Note: the PDK is modified. The flow below ran on IHP SG13G2 with a modified .lib file, in which the cells' delays, pin capacitances and power were randomly rescaled. The results are therefore not those of the original IHP SG13G2. The other PDK files (.lef, .gds, wire RC) are unchanged.

==> src/rtl/compare_limiter_sequencer_pkg.sv <==
// Shared global parameters for the compare/limiter sequencer.
//   SINGLE          : IEEE-754 single-precision operand width.
//   TIMEOUT_DEFAULT : default number of wait cycles before a comparator abort.
package compare_limiter_sequencer_pkg;

  localparam int unsigned SINGLE          = 32;
  localparam int unsigned TIMEOUT_DEFAULT = 15;

endpackage

==> src/rtl/compare_limiter_sequencer.sv <==
// Clamps a float operand between an upper and a lower limit by driving an
// external float comparator twice (upper check first, then lower check).
// Ports:
//   clk, rst            : clock, synchronous active-high reset
//   sta                 : one-cycle request; value/upper/lower sampled with it
//   value, upper, lower : operand and limits (IEEE-754)
//   cmp_sta             : start pulse to the comparator
//   cmp_in_1, cmp_in_2  : comparator operands A, B
//   cmp_agb, cmp_alb    : comparator A>B, A<B flags (valid with cmp_done)
//   cmp_done            : comparator completion pulse
//   limit_out           : clamped result, held until the next completion
//   hi_flag, lo_flag    : result clamped to upper / lower
//   done_sig            : one-cycle completion pulse
//   err                 : one-cycle comparator-timeout pulse
module compare_limiter_sequencer
  import compare_limiter_sequencer_pkg::*;
#(
  parameter int unsigned WIDTH   = SINGLE,
  parameter int unsigned TIMEOUT = TIMEOUT_DEFAULT
) (
  input  logic             clk,
  input  logic             rst,
  input  logic             sta,
  input  logic [WIDTH-1:0] value,
  input  logic [WIDTH-1:0] upper,
  input  logic [WIDTH-1:0] lower,
  output logic             cmp_sta,
  output logic [WIDTH-1:0] cmp_in_1,
  output logic [WIDTH-1:0] cmp_in_2,
  input  logic             cmp_agb,
  input  logic             cmp_alb,
  input  logic             cmp_done,
  output logic [WIDTH-1:0] limit_out,
  output logic             hi_flag,
  output logic             lo_flag,
  output logic             done_sig,
  output logic             err
);

  localparam int unsigned CNT_W = $clog2(TIMEOUT + 1);

  typedef enum logic [2:0] {
    S_IDLE,
    S_REQ_UP,
    S_WAIT_UP,
    S_REQ_LO,
    S_WAIT_LO,
    S_DONE
  } state_e;

  state_e             state_q,    state_d;
  logic [CNT_W-1:0]   cnt_q,      cnt_d;
  logic [WIDTH-1:0]   value_q,    value_d;
  logic [WIDTH-1:0]   upper_q,    upper_d;
  logic [WIDTH-1:0]   lower_q,    lower_d;
  logic               cmp_sta_q,  cmp_sta_d;
  logic [WIDTH-1:0]   cmp_in_1_q, cmp_in_1_d;
  logic [WIDTH-1:0]   cmp_in_2_q, cmp_in_2_d;
  logic [WIDTH-1:0]   limit_q,    limit_d;
  logic               hi_q,       hi_d;
  logic               lo_q,       lo_d;
  logic               done_q,     done_d;
  logic               err_q,      err_d;

  logic               timeout_c;

  // Last allowed wait cycle without a comparator response.
  assign timeout_c = (cnt_q == CNT_W'(TIMEOUT - 1));

  // State and output registers.
  always_ff @(posedge clk) begin
    if (rst) begin
      state_q    <= S_IDLE;
      cnt_q      <= '0;
      value_q    <= '0;
      upper_q    <= '0;
      lower_q    <= '0;
      cmp_sta_q  <= 1'b0;
      cmp_in_1_q <= '0;
      cmp_in_2_q <= '0;
      limit_q    <= '0;
      hi_q       <= 1'b0;
      lo_q       <= 1'b0;
      done_q     <= 1'b0;
      err_q      <= 1'b0;
    end else begin
      state_q    <= state_d;
      cnt_q      <= cnt_d;
      value_q    <= value_d;
      upper_q    <= upper_d;
      lower_q    <= lower_d;
      cmp_sta_q  <= cmp_sta_d;
      cmp_in_1_q <= cmp_in_1_d;
      cmp_in_2_q <= cmp_in_2_d;
      limit_q    <= limit_d;
      hi_q       <= hi_d;
      lo_q       <= lo_d;
      done_q     <= done_d;
      err_q      <= err_d;
    end
  end

  // Next-state logic; registered outputs are computed for the state being
  // entered so they line up with that state.
  always_comb begin
    state_d    = state_q;
    cnt_d      = cnt_q;
    value_d    = value_q;
    upper_d    = upper_q;
    lower_d    = lower_q;
    cmp_sta_d  = 1'b0;
    cmp_in_1_d = cmp_in_1_q;
    cmp_in_2_d = cmp_in_2_q;
    limit_d    = limit_q;
    hi_d       = hi_q;
    lo_d       = lo_q;
    done_d     = 1'b0;
    err_d      = 1'b0;

    unique case (state_q)
      S_IDLE: begin
        if (sta) begin
          value_d    = value;
          upper_d    = upper;
          lower_d    = lower;
          cmp_sta_d  = 1'b1;
          cmp_in_1_d = value;
          cmp_in_2_d = upper;
          state_d    = S_REQ_UP;
        end
      end
      S_REQ_UP: begin
        cnt_d   = '0;
        state_d = S_WAIT_UP;
      end
      S_WAIT_UP: begin
        if (cmp_done) begin
          if (cmp_agb) begin
            limit_d = upper_q;
            hi_d    = 1'b1;
            lo_d    = 1'b0;
            done_d  = 1'b1;
            state_d = S_DONE;
          end else begin
            cmp_sta_d  = 1'b1;
            cmp_in_1_d = value_q;
            cmp_in_2_d = lower_q;
            state_d    = S_REQ_LO;
          end
        end else if (timeout_c) begin
          err_d   = 1'b1;
          state_d = S_IDLE;
        end else begin
          cnt_d = cnt_q + CNT_W'(1);
        end
      end
      S_REQ_LO: begin
        cnt_d   = '0;
        state_d = S_WAIT_LO;
      end
      S_WAIT_LO: begin
        if (cmp_done) begin
          // Equality and NaN both leave alb low, giving a pass-through.
          limit_d = cmp_alb ? lower_q : value_q;
          hi_d    = 1'b0;
          lo_d    = cmp_alb;
          done_d  = 1'b1;
          state_d = S_DONE;
        end else if (timeout_c) begin
          err_d   = 1'b1;
          state_d = S_IDLE;
        end else begin
          cnt_d = cnt_q + CNT_W'(1);
        end
      end
      S_DONE: begin
        state_d = S_IDLE;
      end
      default: begin
        state_d = S_IDLE;
      end
    endcase
  end

  assign cmp_sta   = cmp_sta_q;
  assign cmp_in_1  = cmp_in_1_q;
  assign cmp_in_2  = cmp_in_2_q;
  assign limit_out = limit_q;
  assign hi_flag   = hi_q;
  assign lo_flag   = lo_q;
  assign done_sig  = done_q;
  assign err       = err_q;

endmodule

==> config.mk <==
export PLATFORM = ihp-sg13g2
export DESIGN_NAME = compare_limiter_sequencer
export DESIGN_NICKNAME = d
export VERILOG_FILES = /design/src/rtl/compare_limiter_sequencer_pkg.sv /design/src/rtl/compare_limiter_sequencer.sv
export SDC_FILE = /design/constraint.sdc
export NUM_CORES = 1
export LEC_CHECK = 0
export ABC_AREA = 1
export BUFFER_PORTS_ARGS = -buffer_cell sg13g2_buf_1
export CAP_MARGIN = 20
export CORE_UTILIZATION = 57
export DETAILED_ROUTE_END_ITERATION = 6
export LIB_FILES = /design/modified/sg13g2_stdcell_typ_1p20V_25C.lib
export PLACE_DENSITY = 0.83
export REMOVE_ABC_BUFFERS = 1
export SLEW_MARGIN = 15
export SYNTH_ARGS = -nofsm -noshare
export SYNTH_HDL_FRONTEND = slang
export SYNTH_SLANG_ARGS = --single-unit
==> constraint.sdc <==
create_clock -name clk -period 1.02 [get_ports clk]
set_clock_uncertainty 0.15 [all_clocks]
set_input_delay 0.051 -clock clk [delete_from_list [all_inputs] [get_ports clk]]
set_output_delay 0.051 -clock clk [all_outputs]
set_load 0.005 [all_outputs]
==> ihp-sg13g2_excerpts/config.mk <==
# From ihp-sg13g2/config.mk (excerpt)
# A value set with ?= is a default, which the design's own settings replace.
export DONT_USE_CELLS += \
sg13g2_lgcp_1 \
sg13g2_sighold \
sg13g2_slgcp_1 \
sg13g2_dfrbp_2
export MIN_ROUTING_LAYER    ?= Metal2
export MAX_ROUTING_LAYER    ?= Metal5
==> ihp-sg13g2_excerpts/tech.lef <==
# From ihp-sg13g2/lef/sg13g2_tech.lef (excerpt)
LAYER Metal1
  TYPE ROUTING ;
  DIRECTION HORIZONTAL ;
  PITCH 0.42 ;
  WIDTH 0.16 ;
END Metal1
LAYER Metal2
  TYPE ROUTING ;
  DIRECTION VERTICAL ;
  PITCH 0.48 ;
  WIDTH 0.20 ;
END Metal2
LAYER Metal3
  TYPE ROUTING ;
  DIRECTION HORIZONTAL ;
  PITCH 0.42 ;
  WIDTH 0.20 ;
END Metal3
LAYER Metal4
  TYPE ROUTING ;
  DIRECTION VERTICAL ;
  PITCH 0.48 ;
  WIDTH 0.20 ;
END Metal4
LAYER Metal5
  TYPE ROUTING ;
  DIRECTION HORIZONTAL ;
  PITCH 0.42 ;
  WIDTH 0.20 ;
END Metal5
# From ihp-sg13g2/lef/sg13g2_stdcell.lef (excerpt)
SITE CoreSite
  CLASS CORE ;
  SIZE 0.48 BY 3.78 ;
END CoreSite
==> ihp-sg13g2_excerpts/setRC.tcl <==
# From ihp-sg13g2/setRC.tcl (excerpt)
# kohm/um and pF/um, for estimates until the routed wires are extracted.
set_layer_rc -layer Metal2 -resistance 2.53519E-03 -capacitance 1.69121E-04
set_layer_rc -layer Metal3 -resistance 1.54329E-03 -capacitance 1.82832E-04
set_layer_rc -layer Metal4 -resistance 6.31424E-04 -capacitance 1.66454E-04
set_layer_rc -layer Metal5 -resistance 6.84051E-04 -capacitance 8.57431E-05
set_wire_rc -signal -resistance 2.07259E-03 -capacitance 1.73072E-04
set_wire_rc -clock -resistance 2.48603E-03 -capacitance 1.44812E-04
==> ihp-sg13g2_excerpts/modified/cells.lib <==
/* Modified .lib (not the original IHP SG13G2 values) */
/* An excerpt, not the whole library; the values are the modified ones that the flow read. Cells:
   for some kinds of gate, the type with the most instances after synthesis (run 1). It also covers
   part of the worst setup path after synthesis (run 1). Some of that path's arcs have their delay
   table, with only the index points near the path's slews and loads. The other tables are samples,
   cut to their first index points. Other cells, attributes and tables are omitted. */
/* /design/modified/sg13g2_stdcell_typ_1p20V_25C.lib (modified) */
library (sg13g2_stdcell_typ_1p20V_25C) {
  delay_model : table_lookup;
  capacitive_load_unit (1,pf);
  leakage_power_unit : "1pW";
  time_unit : "1ns";
  voltage_unit : "1V";
  nom_voltage : 1.2;
  power_lut_template (POWER_7x7ds1) {
    variable_1 : input_transition_time;
    variable_2 : total_output_net_capacitance;
  }
  lu_table_template (TIMING_DELAY_7x7ds1) {
    variable_1 : input_net_transition;
    variable_2 : total_output_net_capacitance;
  }
  power_lut_template (passive_POWER_7x1ds1) {
    variable_1 : input_transition_time;
  }
  cell (sg13g2_a21oi_1) {
    area : 9.072;
    cell_leakage_power : 135.083;
    pin (Y) {
      direction : "output";
      function : "!((A1*A2)+B1)";
      timing () {
        related_pin : "A2";
        timing_sense : negative_unate;
        timing_type : combinational;
        cell_rise (TIMING_DELAY_7x7ds1) {
          index_1 ("0.0186, 0.0966, 0.174");
          index_2 ("0.001, 0.0234, 0.039");
          values ( \
            "0.0313189, 0.106277, 0.157775", \
            "0.047381, 0.125193, 0.176771", \
            "0.0570775, 0.141061, 0.193136" \
          );
        }
      }
      internal_power () {
        related_pin : "B1";
        rise_power (POWER_7x7ds1) {
          index_1 ("0.0186, 0.0966, 0.174");
          index_2 ("0.001, 0.0234, 0.039");
          values ( \
            "0.0035056, 0.00420504, 0.00414052", \
            "0.00341268, 0.00381602, 0.0038911", \
            "0.00365341, 0.00369635, 0.00378937" \
          );
        }
      }
    }
    pin (A1) {
      direction : "input";
      capacitance : 0.0030742;
    }
    pin (A2) {
      direction : "input";
      capacitance : 0.00311048;
    }
    pin (B1) {
      direction : "input";
      capacitance : 0.00293586;
    }
  }
  cell (sg13g2_and2_1) {
    area : 9.072;
    cell_leakage_power : 119.721;
    pin (X) {
      direction : "output";
      function : "(A*B)";
      timing () {
        related_pin : "A";
        timing_sense : positive_unate;
        timing_type : combinational;
        cell_rise (TIMING_DELAY_7x7ds1) {
          index_1 ("0.0186, 0.0966");
          index_2 ("0.001, 0.0234, 0.039");
          values ( \
            "0.0411044, 0.0837508, 0.110847", \
            "0.0610621, 0.104312, 0.131361" \
          );
        }
      }
    }
    pin (A) {
      direction : "input";
      capacitance : 0.00244086;
    }
    pin (B) {
      direction : "input";
      capacitance : 0.00243468;
    }
  }
  cell (sg13g2_buf_2) {
    area : 9.072;
    cell_leakage_power : 150.682;
    pin (X) {
      direction : "output";
      function : "A";
    }
    pin (A) {
      direction : "input";
      capacitance : 0.00293357;
    }
  }
  cell (sg13g2_buf_8) {
    area : 23.5872;
    pin (X) {
      direction : "output";
      function : "A";
      timing () {
        related_pin : "A";
        timing_sense : positive_unate;
        timing_type : combinational;
        cell_rise (TIMING_DELAY_7x7ds1) {
          index_1 ("0.0186, 0.0966");
          index_2 ("0.001, 0.1872");
          values ( \
            "0.0290526, 0.0669297", \
            "0.0487128, 0.0872014" \
          );
        }
      }
    }
    pin (A) {
      direction : "input";
      capacitance : 0.00959367;
    }
  }
  cell (sg13g2_dfrbpq_1) {
    area : 48.9888;
    cell_leakage_power : 638.145;
    pin (Q) {
      direction : "output";
      function : "IQ";
      timing () {
        related_pin : "CLK";
        timing_sense : non_unate;
        timing_type : rising_edge;
        cell_rise (TIMING_DELAY_7x7ds1) {
          index_1 ("0.0186, 0.0966");
          index_2 ("0.001, 0.0234, 0.039");
          values ( \
            "0.0953503, 0.135149, 0.161572", \
            "0.118269, 0.158418, 0.184912" \
          );
        }
      }
    }
    pin (CLK) {
      direction : "input";
      capacitance : 0.00282507;
      internal_power () {
        rise_power (passive_POWER_7x1ds1) {
          index_1 ("0.0186, 0.0966");
          values ( \
            "0.0166807, 0.0160974" \
          );
        }
      }
    }
    pin (D) {
      direction : "input";
      capacitance : 0.00144801;
    }
    pin (RESET_B) {
      direction : "input";
      capacitance : 0.00518839;
    }
    ff (IQ,IQN) {
      clear : "RESET_B'";
      clocked_on : "CLK";
      next_state : "D";
    }
  }
  cell (sg13g2_inv_1) {
    area : 5.4432;
    cell_leakage_power : 48.5125;
    pin (Y) {
      direction : "output";
      function : "!(A)";
      timing () {
        related_pin : "A";
        timing_sense : negative_unate;
        timing_type : combinational;
        cell_rise (TIMING_DELAY_7x7ds1) {
          index_1 ("0.0186, 0.0966, 0.174");
          index_2 ("0.001, 0.0234");
          values ( \
            "0.0131614, 0.054334", \
            "0.0254934, 0.0815226", \
            "0.031654, 0.103059" \
          );
        }
      }
    }
    pin (A) {
      direction : "input";
      capacitance : 0.00332624;
    }
  }
  cell (sg13g2_nand2_1) {
    area : 7.2576;
    cell_leakage_power : 90.9951;
    pin (Y) {
      direction : "output";
      function : "!(A*B)";
      timing () {
        related_pin : "A";
        timing_sense : negative_unate;
        timing_type : combinational;
        cell_fall (TIMING_DELAY_7x7ds1) {
          index_1 ("0.0186, 0.0966");
          index_2 ("0.001, 0.0234");
          values ( \
            "0.020803, 0.085658", \
            "0.0365225, 0.114263" \
          );
        }
      }
      internal_power () {
        related_pin : "B";
        rise_power (POWER_7x7ds1) {
          index_1 ("0.0186, 0.0966");
          index_2 ("0.001, 0.0234");
          values ( \
            "0.00260868, 0.00280599", \
            "0.00240467, 0.00262394" \
          );
        }
      }
    }
    pin (A) {
      direction : "input";
      capacitance : 0.00349198;
    }
    pin (B) {
      direction : "input";
      capacitance : 0.00360353;
    }
  }
  cell (sg13g2_nor2_1) {
    area : 7.2576;
    cell_leakage_power : 78.7773;
    pin (Y) {
      direction : "output";
      function : "!(A+B)";
      timing () {
        related_pin : "A";
        timing_sense : negative_unate;
        timing_type : combinational;
        cell_fall (TIMING_DELAY_7x7ds1) {
          index_1 ("0.0186, 0.0966, 0.174");
          index_2 ("0.001, 0.0234, 0.039");
          values ( \
            "0.0160941, 0.0490621, 0.0712045", \
            "0.0329195, 0.0788781, 0.102671", \
            "0.0425683, 0.101533, 0.129313" \
          );
        }
      }
    }
    pin (A) {
      direction : "input";
      capacitance : 0.00419614;
    }
    pin (B) {
      direction : "input";
      capacitance : 0.0040283;
    }
  }
  cell (sg13g2_o21ai_1) {
    area : 9.072;
    cell_leakage_power : 103.845;
    pin (Y) {
      direction : "output";
      function : "!((A1+A2)*B1)";
      timing () {
        related_pin : "A1";
        timing_sense : negative_unate;
        timing_type : combinational;
        cell_rise (TIMING_DELAY_7x7ds1) {
          index_1 ("0.0186, 0.0966, 0.174");
          index_2 ("0.001, 0.0234, 0.039");
          values ( \
            "0.0407733, 0.136412, 0.2019", \
            "0.0581625, 0.15618, 0.22184", \
            "0.0694692, 0.173097, 0.238997" \
          );
        }
      }
    }
    pin (A1) {
      direction : "input";
      capacitance : 0.00374242;
    }
    pin (A2) {
      direction : "input";
      capacitance : 0.00370807;
    }
    pin (B1) {
      direction : "input";
      capacitance : 0.00356269;
    }
  }
  cell (sg13g2_tiehi) {
    area : 7.2576;
    cell_leakage_power : 65.6147;
    pin (L_HI) {
      direction : "output";
      function : "1";
    }
  }
}
(results with the modified .lib)
### Use of the excerpt's cells after synthesis (run 1)

Instances and area:

| cell | count | total area (um^2) |
|---|---|---|
| nand2_1 | 292 | 2119.2 |
| dfrbpq_1 | 204 | 9993.7 |
| a21oi_1 | 202 | 1832.5 |
| o21ai_1 | 162 | 1469.7 |
| inv_1 | 107 | 582.4 |
| buf_2 | 47 | 426.4 |
| buf_8 | 19 | 448.2 |
| nor2_1 | 8 | 58.1 |
| and2_1 | 2 | 18.1 |
| tiehi | 1 | 7.3 |
| types not in the excerpt (16) | 227 | 2375.0 |
| all cells | 1271 | 19330.5 |

### Worst setup path after synthesis (run 1), arc by arc

No wires, ideal clock.

| start of the path | value |
|---|---|
| path type | flip-flop to flip-flop |
| clock arrival at the launching flip-flop | 0.0000 ns |

Arc by arc:

| cell | timing arc | edge in and out | slew at the input (ns) | output load (pF) | cell delay (ns) | output arrival (ns) |
|---|---|---|---|---|---|---|
| dfrbpq_1 | CLK -> Q | rise -> rise | 0.0000 | 0.0194 | 0.1225 | 0.1225 |
| buf_16 | A -> X | rise -> rise | 0.0536 | 0.0310 | 0.0410 | 0.1635 |
| nor2_1 | A -> Y | rise -> fall | 0.0121 | 0.0034 | 0.0182 | 0.1817 |
| nand2_1 | A -> Y | fall -> rise | 0.0131 | 0.0043 | 0.0211 | 0.2028 |
| buf_4 | A -> X | rise -> rise | 0.0269 | 0.0378 | 0.0548 | 0.2576 |
| nand2_2 | A -> Y | rise -> fall | 0.0282 | 0.0418 | 0.0845 | 0.3421 |
| nand2_2 | B -> Y | fall -> rise | 0.0914 | 0.0098 | 0.0436 | 0.3856 |
| buf_8 | A -> X | rise -> rise | 0.0321 | 0.0698 | 0.0465 | 0.4321 |
| buf_8 | A -> X | rise -> rise | 0.0250 | 0.0350 | 0.0376 | 0.4697 |
| nand2_1 | A -> Y | rise -> fall | 0.0162 | 0.0031 | 0.0262 | 0.4960 |
| a21oi_1 | A2 -> Y | fall -> rise | 0.0212 | 0.0014 | 0.0333 | 0.5293 |

| at the end point | value |
|---|---|
| data arrival time | 0.5293 ns |
| data required time | 0.7984 ns |
| path slack | 0.2691 ns |

(results with the modified .lib)
==> flow_summary.json, run 1 <==
{
  "synth_cell_types": 26,
  "crit_family": "buffers and inverters",
  "antenna_found_initial": 0,
  "grt_pass1_wl_mm": 70.8,
  "metal4_usage_pct": 0.732,
  "setup_viol_count_final": 0,
  "timing.slew.headroom_pct": 93.7,
  "final_nets": 1982,
  "dp_cells": 1746,
  "ys_warn_count": 1,
  "io_buffers": 202,
  "path_clk_slew_ps": 10,
  "peakVddDrop_uv": 53500,
  "viasPerCell": 5.60,
  "root_buffer": "buf_8",
  "fmax_mhz": 1060,
  "worstPathCellList": "nor2_2 -> nand2_2 -> buf_2 -> nand2_1 -> inv_1 -> nor4_1 -> dlygate4sd3_1",
  "synth_seq_cells": 204,
  "dr.pass1.iters": 5,
  "die_y_um": 219,
  "syn-cell-area_mm2": 0.0193,
  "grt_use_metal3_pct": 18.3,
  "seq_area_frac_synth_pct": 51.7,
  "htreeDepth": 2,
  "boundaryPins": 203,
  "core_mm2": 0.0334,
  "fillCellCount": 1477,
  "crit_slowest_cell": "dlygate4sd3_1",
  "path_buf_inv": 3,
  "syn2layout_area_growth_pct": 31.0,
  "end_kind": "register",
  "die_width_um": 219,
  "postSynthAreaPerCell_um2": 15.2,
  "track_usage_pct": 12.5,
  "finalCriticalPeriod_ps": 946,
  "drc": 0,
  "rows": 48,
  "initial_core_util_pct": 58.0,
  "vias": 10500,
  "clkSinkCount": 204,
  "hold_viol_final": 0,
  "n_antenna_cell": 0,
  "finalCritPeriodShare_pct": 92.7,
  "grt_overflow": 0,
  "hpwl_mm": 33.4,
  "min_path_type": "in -> reg",
  "drv_fanout": 0,
  "grt_pass1_vias": 10400,
  "cap_violations": 0,
  "crit_fanout": 5,
  "cp_slowest_stage_delay_ps": 200,
  "gp_congestion": 0.535,
  "die_area_mm2": 0.0480,
  "crit_arrival_ps": 870,
  "dr.first_iter.drc_count": 682,
  "tightest_slew_ps": 159,
  "grt_max_degree": 9,
  "rsz0062_at_grt": "false",
  "drt_wl_total_mm": 45.7,
  "drv_slew": 0,
  "place_area_mm2": 0.0223,
  "tap-cell-count": 0,
  "crit_path_start_kind": "register",
  "p_leak_nw": 717,
  "wl_per_cell_um": 24.3,
  "top_usage_layer": "Metal2",
  "required_ps": 950,
  "final_design_area_no_fill_mm2": 0.0253,
  "p_per_area_mw_per_mm2": 1120,
  "status": "completed",
  "clockBufferDepth": 3,
  "tritoncts.num_buffers": 31,
  "clk_latency_ps": 150,
  "fin_cells": 1881,
  "synthCells": 1271,
  "cts_tree": "built",
  "crit_type": "reg -> reg",
  "r2r_slack_ps": 70,
  "antenna_left": 0,
  "grtUsagemetal2_pct": 32.5,
  "drive_above_1_share_pct": 7.76
}
==> layout by cell type (no fill, tap or decap), types with 2 or more instances in the layout <==
cell type / netlist / final
buf_1: 30 / 345
nand2_1: 292 / 291
dfrbpq_1: 204 / 204
tiehi: 1 / 204
a21oi_1: 202 / 202
o21ai_1: 162 / 162
inv_1: 107 / 107
nand3_1: 101 / 101
dlygate4sd3_1: 0 / 101
nand2_2: 71 / 72
buf_16: 5 / 28
buf_2: 47 / 28
buf_8: 19 / 9
nor2_1: 8 / 8
inv_2: 2 / 2
nor3_2: 2 / 2
and2_1: 2 / 2
a22oi_1: 2 / 2
nor3_1: 2 / 2
buf_4: 5 / 2
==> worst register-to-register path: cells and delay by family (launching register included) <==
kind          cells  stage delay (ps)
buf+inv           3              300
flops             1              140
simple gates      4              280
==> sequential cells by signal (all words and copies together), names as in the netlist <==
name	flops
lower_q	32
cmp_in_1	32
err	1
cnt_q	4
state_q	3
limit_out	32
cmp_in_2	32
lo_flag	1
done_sig	1
cmp_sta	1
hi_flag	1
upper_q	32
value_q	32
==> worst paths after layout <==
kind              startpoint      endpoint  cells after the start
hold reg to reg     cnt_q[3]      cnt_q[3]                      2
setup reg to reg  state_q[2]           err                      7
setup / recovery  state_q[2]           err                      7
hold / removal       cmp_agb  limit_out[2]                      6
==> per-stage QoR <==
stage | worst slack [ps] | TNS [ps] | hold WS (ps) | util (%) | total power [mW]
final | 74.2 | 0 | 7.63 | 75.9 | 28.4
after global routing | 12.9 | 0 | 24.2 | 75.9 | 29.1
after CTS | 56.2 | 0 | 5.11 | 75.9 | 28.4
after detailed placement | 118 | 0 | 13.3 | 66.8 | 21.0
after global placement | 153 | 0 | 7.90 | 66.8 | 20.9
after floorplan | -4900 | -678160 | -68.3 | - | 19.8
==> per-layer routing <==
metal | vias to the layer above | routed length, um | share of wire (%)
Metal1 | 5336 | - | -
Metal3 | 468 | 19100 | 42
Metal2 | 4721 | 23700 | 52
Metal5 | - | 14 | 0.031
Metal4 | 8 | 2960 | 6.5
==> kinds of logic (layout without fill, tap and decap cells) <==
logic type / count (synthesis) / count (layout) / synth area share [%]
buffers and inverters: 216 / 623 / 10.4
flip-flops: 204 / 204 / 51.7
AO/OA/AOI/OAI: 367 / 367 / 17.3
AND/OR/NAND/NOR: 483 / 483 / 20.6
other: 1 / 204 / 0.0375
==> synthesized netlist by cell type <==
cell	count	area share [%]
nand3_1	101	4.7
nand2_2	71	4.0
nor4_1	1	0.056
nor2b_1	1	0.047
a21oi_1	202	9.5
dlygate4sd2_1	1	0.075
nand2b_1	1	0.047
a22oi_1	2	0.11
a21oi_2	1	0.075
inv_1	107	3.0
buf_2	47	2.2
nor3_2	2	0.17
nor2_1	8	0.30
dfrbpq_1	204	52
nor3_1	2	0.094
inv_2	2	0.075
buf_16	5	1.2
and3_1	1	0.066
tiehi	1	0.038
o21ai_1	162	7.6
buf_4	5	0.38
buf_8	19	2.3
nand2_1	292	11
nor2_2	1	0.056
buf_1	30	1.1
and2_1	2	0.094
==> area by class of cell <==
type,count,area [um2],area share [%]
Clock inverter,1,10.9,0.0430
Sequential cell,204,9990,39.5
Inverter,109,597,2.36
Multi-Input combinational cell,850,7330,28.9
Tie cell,204,1480,5.84
Clock buffer,33,1390,5.48
Timing Repair Buffer,480,4530,17.9
==> power by group <==
group	switching, mW	internal, mW	total (mW)
registers	0.297	17.9	18.2
logic	1.76	1.30	3.06
clock network	2.46	4.68	7.14
total	4.52	23.9	28.4
==> what timing repair did <==
| action | 4_1_cts | 5_1_grt |
|---|---|---|
| setup buffers | 0 | 0 |
| endpoints found under the hold margin | 168 | 0 |
| gates resized for setup | 0 | 1 |
| hold buffers | 101 | 0 |
| endpoints found under the setup margin | 0 | 1 |
Power figures use the tool's default switching activity.
==> run 2, diff against run 1 <==
--- a/config.mk
+++ b/config.mk
@@ -8,10 +8,12 @@
 export ABC_AREA = 1
 export BUFFER_PORTS_ARGS = -buffer_cell sg13g2_buf_1
 export CAP_MARGIN = 20
-export CORE_UTILIZATION = 57
+export CORE_UTILIZATION = 55
+export CTS_CLUSTER_DIAMETER = 200
 export DETAILED_ROUTE_END_ITERATION = 6
 export LIB_FILES = /design/modified/sg13g2_stdcell_typ_1p20V_25C.lib
-export PLACE_DENSITY = 0.83
+export PLACE_DENSITY = 0.8
+export RECOVER_POWER = 25
 export REMOVE_ABC_BUFFERS = 1
 export SLEW_MARGIN = 15
 export SYNTH_ARGS = -nofsm -noshare
(results with the modified .lib)
==> run 2 against run 1 <==
Worst hold slack better by 3.9 ps. Global-route usage is 0.69 points lower. Wire length is 3.2% lower. Setup slack worse by 27 ps. Sequential share of layout area is 0.054 points higher. Register-to-register slack worse by 30 ps. Design area is 0.14% lower. Power is 0.34% lower. Utilization is 3.0 points lower. Clock-buffer cell count stayed put. First-iteration DRC count is 15% lower. Largest power group unchanged.
==> flow_summary.json, run 2 (same netlist as run 1, synthesis figures left out) <==
{
  "path_clk_slew_ps": 10,
  "tritoncts.num_buffers": 31,
  "finalCriticalPeriod_ps": 972,
  "rsz0062_at_grt": "false",
  "io_buffers": 202,
  "antenna_found_initial": 0,
  "grt_max_degree": 9,
  "cts_hold_repair.buffers": 101,
  "crit_type": "reg -> reg",
  "clk_latency_ps": 150,
  "place_area_mm2": 0.0222,
  "end_kind": "register",
  "dr.pass1.iters": 5,
  "register_area_mm2": 0.00999,
  "mostFrequentLayoutCell": "buf_1",
  "antenna_left": 0,
  "fmax_mhz": 1030,
  "htreeDepth": 2,
  "tightest_slew_ps": 202,
  "cts_tree": "built",
  "min_path_type": "reg -> reg",
  "die_width_um": 222,
  "boundaryPins": 203,
  "worst_slack_ps": 47.6,
  "required_ps": 950,
  "fin_cells": 1879,
  "grt_pass1_vias": 10300,
  "clkSinkCount": 204,
  "final_core_util_pct": 73.0,
  "grt_pass1_wl_mm": 69.2,
  "drv_slew": 0,
  "fillCellCount": 1624,
  "crit_fanout": 8,
  "final_nets": 1980,
  "p_per_area_mw_per_mm2": 1120,
  "cts_setup_buffers": 0,
  "timing.slew.headroom_pct": 91.9,
  "routed-wl-metal4_mm": 1.97,
  "root_buffer": "buf_8",
  "crit_arrival_ps": 900,
  "dr.first_iter.drc_count": 580,
  "core_mm2": 0.0347,
  "syn2layout_area_growth_pct": 30.9,
  "drive_above_1_share_pct": 7.45,
  "grt_overflow": 0,
  "dp_cells": 1744,
  "multiInputGateArea_mm2": 0.00733,
  "drc": 0,
  "wl_per_cell_um": 23.6,
  "drt_wl_total_mm": 44.3,
  "wl_metal2_mm": 23.5,
  "status": "completed",
  "rows": 49,
  "viasPerCell": 5.42,
  "die_y_um": 222,
  "initial_core_util_pct": 55.8,
  "track_usage_pct": 11.8,
  "p_leak_nw": 807,
  "wl_metal3_mm": 18.8,
  "gp_congestion": 0.533,
  "final_cell_mix": "buf_1 (348), nand2_1 (292), dfrbpq_1 (204), tiehi (204), a21oi_1 (202)",
  "tap-cell-count": 0,
  "holdWs_ps": 11.5,
  "drv_fanout": 0,
  "die_area_mm2": 0.0495,
  "post-place-ws_ps": 99.3,
  "peakVddDrop_uv": 85300,
  "clockBufferDepth": 3,
  "cts-resized-gates": 0,
  "setup_viol_count_final": 0,
  "hpwl_mm": 33.2,
  "final_design_area_no_fill_mm2": 0.0253,
  "crit_path_start_kind": "register",
  "cap_violations": 0,
  "vias": 10200,
  "finalCritPeriodShare_pct": 95.3,
  "hold_viol_final": 0,
  "n_antenna_cell": 0
}
## run 2: cell count changes in the layout (fill, tap and decap cells not counted), sizes merged
cell  before  now
buf      412  410
## run 2: worst max-delay path, stage by stage, from the launching register on
cell           delay (ps)
dfrbpq_1              140
nor2_2                 70
nand3_1                80
buf_4                  60
buf_2                  60
buf_1                  70
o21ai_1                60
dlygate4sd3_1         190
a21oi_1                20
## run 2: worst paths after layout
check / startpoint / endpoint / slack, ps / cells after the start
max: state_q[2] / value_q[10] / 50 / 8
min: cnt_q[3] / cnt_q[3] / 10 / 2
max reg2reg: state_q[2] / value_q[10] / 50 / 8
min reg2reg: cnt_q[3] / cnt_q[3] / 10 / 2
## run 2: area by class of cell
class / count / area share [%]
sequential: 204 / 39.5
multi-input combinational: 850 / 29.0
timing repair buffer: 478 / 17.8
tie: 204 / 5.85
clock buffer: 33 / 5.49
inverter: 109 / 2.36
clock inverter: 1 / 0.0430
## run 2: layer usage
| metal | track usage [%] | vias to the layer above | part of all wire [%] |
|---|---|---|---|
| Metal5 | 0 | - | 0 |
| Metal4 | 0.372 | 0 | 4.5 |
| Metal3 | 18.1 | 290 | 42 |
| Metal2 | 29.9 | 4555 | 53 |
| Metal1 | - | 5333 | - |
## run 2: through the flow
stage / TNS, ps / power [mW]
after floorplan: -678160 / 19.8
after global placement: 0 / 20.9
after detailed placement: 0 / 21.0
after CTS: 0 / 28.4
after global routing: 0 / 29.0
final: 0 / 28.3
## run 2: power by group
part           internal [mW]  total (mW)  switching [mW]
Sequential              17.9        18.2           0.291
Combinational           1.27        3.00            1.73
Clock                   4.68        7.11            2.44
Total                   23.9        28.3            4.46
==> run 3, diff against run 2 <==
--- a/config.mk
+++ b/config.mk
@@ -11,6 +11,7 @@
 export CORE_UTILIZATION = 55
 export CTS_CLUSTER_DIAMETER = 200
 export DETAILED_ROUTE_END_ITERATION = 6
+export HOLD_SLACK_MARGIN = 0.12
 export LIB_FILES = /design/modified/sg13g2_stdcell_typ_1p20V_25C.lib
 export PLACE_DENSITY = 0.8
 export RECOVER_POWER = 25
(results with the modified .lib)
==> run 3 against run 2 <==
Power increased by 8.2%. Largest power group unchanged. Wire length up 61%. Non-clock buffer count grew 376.
==> flow_summary.json, run 3 (same netlist as run 1, synthesis figures left out) <==
{
  "fillCellCount": 916,
  "drc": 0,
  "path_common_cell": "buf_1",
  "end_kind": "register",
  "wl_metal2_mm": 35.4,
  "vias": 14100,
  "wl_per_cell_um": 31.5,
  "post-place-ws_ps": 99.3,
  "core_mm2": 0.0347,
  "antenna_left": 0,
  "cap_violations": 0,
  "rsz0062_at_grt": "true",
  "viasPerCell": 6.25,
  "syn2layout_area_growth_pct": 62.4,
  "worst_slack_ps": 5.11,
  "drt_wl_total_mm": 71.1,
  "crit_fanout": 8,
  "worstPathCellList": "nor2_2 -> nand3_1 -> buf_4 -> buf_1 -> buf_1 -> o21ai_1 -> dlygate4sd3_1 -> a21oi_1",
  "boundaryPins": 203,
  "io_buffers": 202,
  "mostFrequentLayoutCell": "dlygate4sd3_1",
  "min_from": "upper_q[9]",
  "tightest_slew_ps": 213,
  "timing.slew.headroom_pct": 91.5,
  "wl_metal3_mm": 24.9,
  "critPathLaunch": "state_q[2]",
  "required_ps": 950,
  "clk_latency_ps": 150,
  "dr.pass1.iters": 5,
  "die_width_um": 222,
  "grt_overflow": 0,
  "htreeDepth": 2,
  "finalCritPeriodShare_pct": 99.5,
  "grt_pass1_wl_mm": 89.0,
  "gp_congestion": 0.533,
  "status": "completed",
  "crit_path_start_kind": "register",
  "cp_slowest_stage_delay_ps": 200,
  "die_area_mm2": 0.0495,
  "peakVddDrop_uv": 26100,
  "hold_viol_final": 0,
  "tap-cell-count": 0,
  "grt_pass1_vias": 12000,
  "crit_family": "buffers and inverters",
  "crit_type": "reg -> reg",
  "min_path_type": "reg -> reg",
  "grt_max_degree": 9,
  "die_y_um": 222,
  "crit_arrival_ps": 940,
  "drv_slew": 0,
  "clockBufferDepth": 3,
  "final_cell_mix": "dlygate4sd3_1 (465), buf_1 (342), nand2_1 (291), tiehi (204), a21oi_1 (202)",
  "clkSinkCount": 204,
  "final_core_util_pct": 90.5,
  "p_per_area_mw_per_mm2": 977,
  "drv_fanout": 0,
  "antenna_found_initial": 0,
  "fmax_mhz": 985,
  "p_leak_nw": 547,
  "finalCriticalPeriod_ps": 1010,
  "hpwl_mm": 33.2,
  "setup_viol_count_final": 0,
  "dr.first_iter.drc_count": 1430,
  "initial_core_util_pct": 55.8,
  "cts_tree": "built",
  "tritoncts.num_buffers": 31,
  "root_buffer": "buf_8",
  "crit_slowest_cell": "dlygate4sd3_1",
  "final_nets": 2356,
  "track_usage_pct": 15.5,
  "path_buf_inv": 4,
  "n_antenna_cell": 0,
  "path_clk_slew_ps": 10,
  "routed-wl-metal4_mm": 10.7,
  "rows": 49,
  "drive_above_1_share_pct": 7.23,
  "reg2reg_from": "state_q[2]"
}
## run 3: changes by cell type in the layout (fill, tap and decap cells not counted), moves of 2 or more
cell	before	now
buf_4	6	8
buf_2	21	37
dlygate4sd3_1	101	465
buf_1	348	342
dfrbpq_2	0	3
dfrbpq_1	204	201
## run 3: final cells by class
class	instances	area, um2	area share [%]
Sequential cell	204	10000	31.9
Inverter	109	597	1.90
Timing Repair Buffer	854	10600	33.7
Tie cell	204	1480	4.72
Multi-Input combinational cell	850	7340	23.4
Clock buffer	33	1390	4.42
Clock inverter	1	10.9	0.0347
## run 3: through the flow
step	setup TNS (ps)	hold WS [ps]	cells	total power, mW	area [um2]
final	0	101	2255	30.7	31400
after global routing	-354	130	2255	31.2	31400
after CTS	0	17.2	2134	29.2	29500
after detailed placement	0	8.43	1744	21.0	22200
after global placement	0	7.37	1744	20.9	22200
after floorplan	-678160	-68.3	1367	19.8	19400
## run 3: final timing paths
path                  endpoint  slack, ps  depth (start not counted)
setup / recovery   lower_q[19]          5                          8
setup reg to reg   lower_q[19]          5                          8
hold reg to reg   limit_out[9]        100                          4
hold / removal    limit_out[9]        100                          4
## run 3: worst register-to-register path: stages (launching register included)
cell	delay, ps
dfrbpq_2	120
nor2_2	60
nand3_1	90
buf_4	70
buf_1	80
buf_1	80
o21ai_1	70
dlygate4sd3_1	200
a21oi_1	20
## run 3: layer usage
layer	part of all wire, %	GRT usage, %
Metal2	50	43.5
Metal3	35	19.8
Metal5	0.079	0
Metal4	15	1.53
## run 3: timing repair
item	4_1_cts	5_1_grt
resized for setup	0	24
endpoints found under the hold margin	204	126
endpoints found under the setup margin	0	49
setup buffers	0	12
hold buffers	356	110
## run 3: power by group
| group | internal (mW) | total, mW | switching, mW |
|---|---|---|---|
| Combinational | 2.62 | 5.06 | 2.44 |
| Clock | 4.68 | 7.39 | 2.71 |
| Sequential | 17.9 | 18.2 | 0.274 |
| Total | 25.2 | 30.7 | 5.42 |
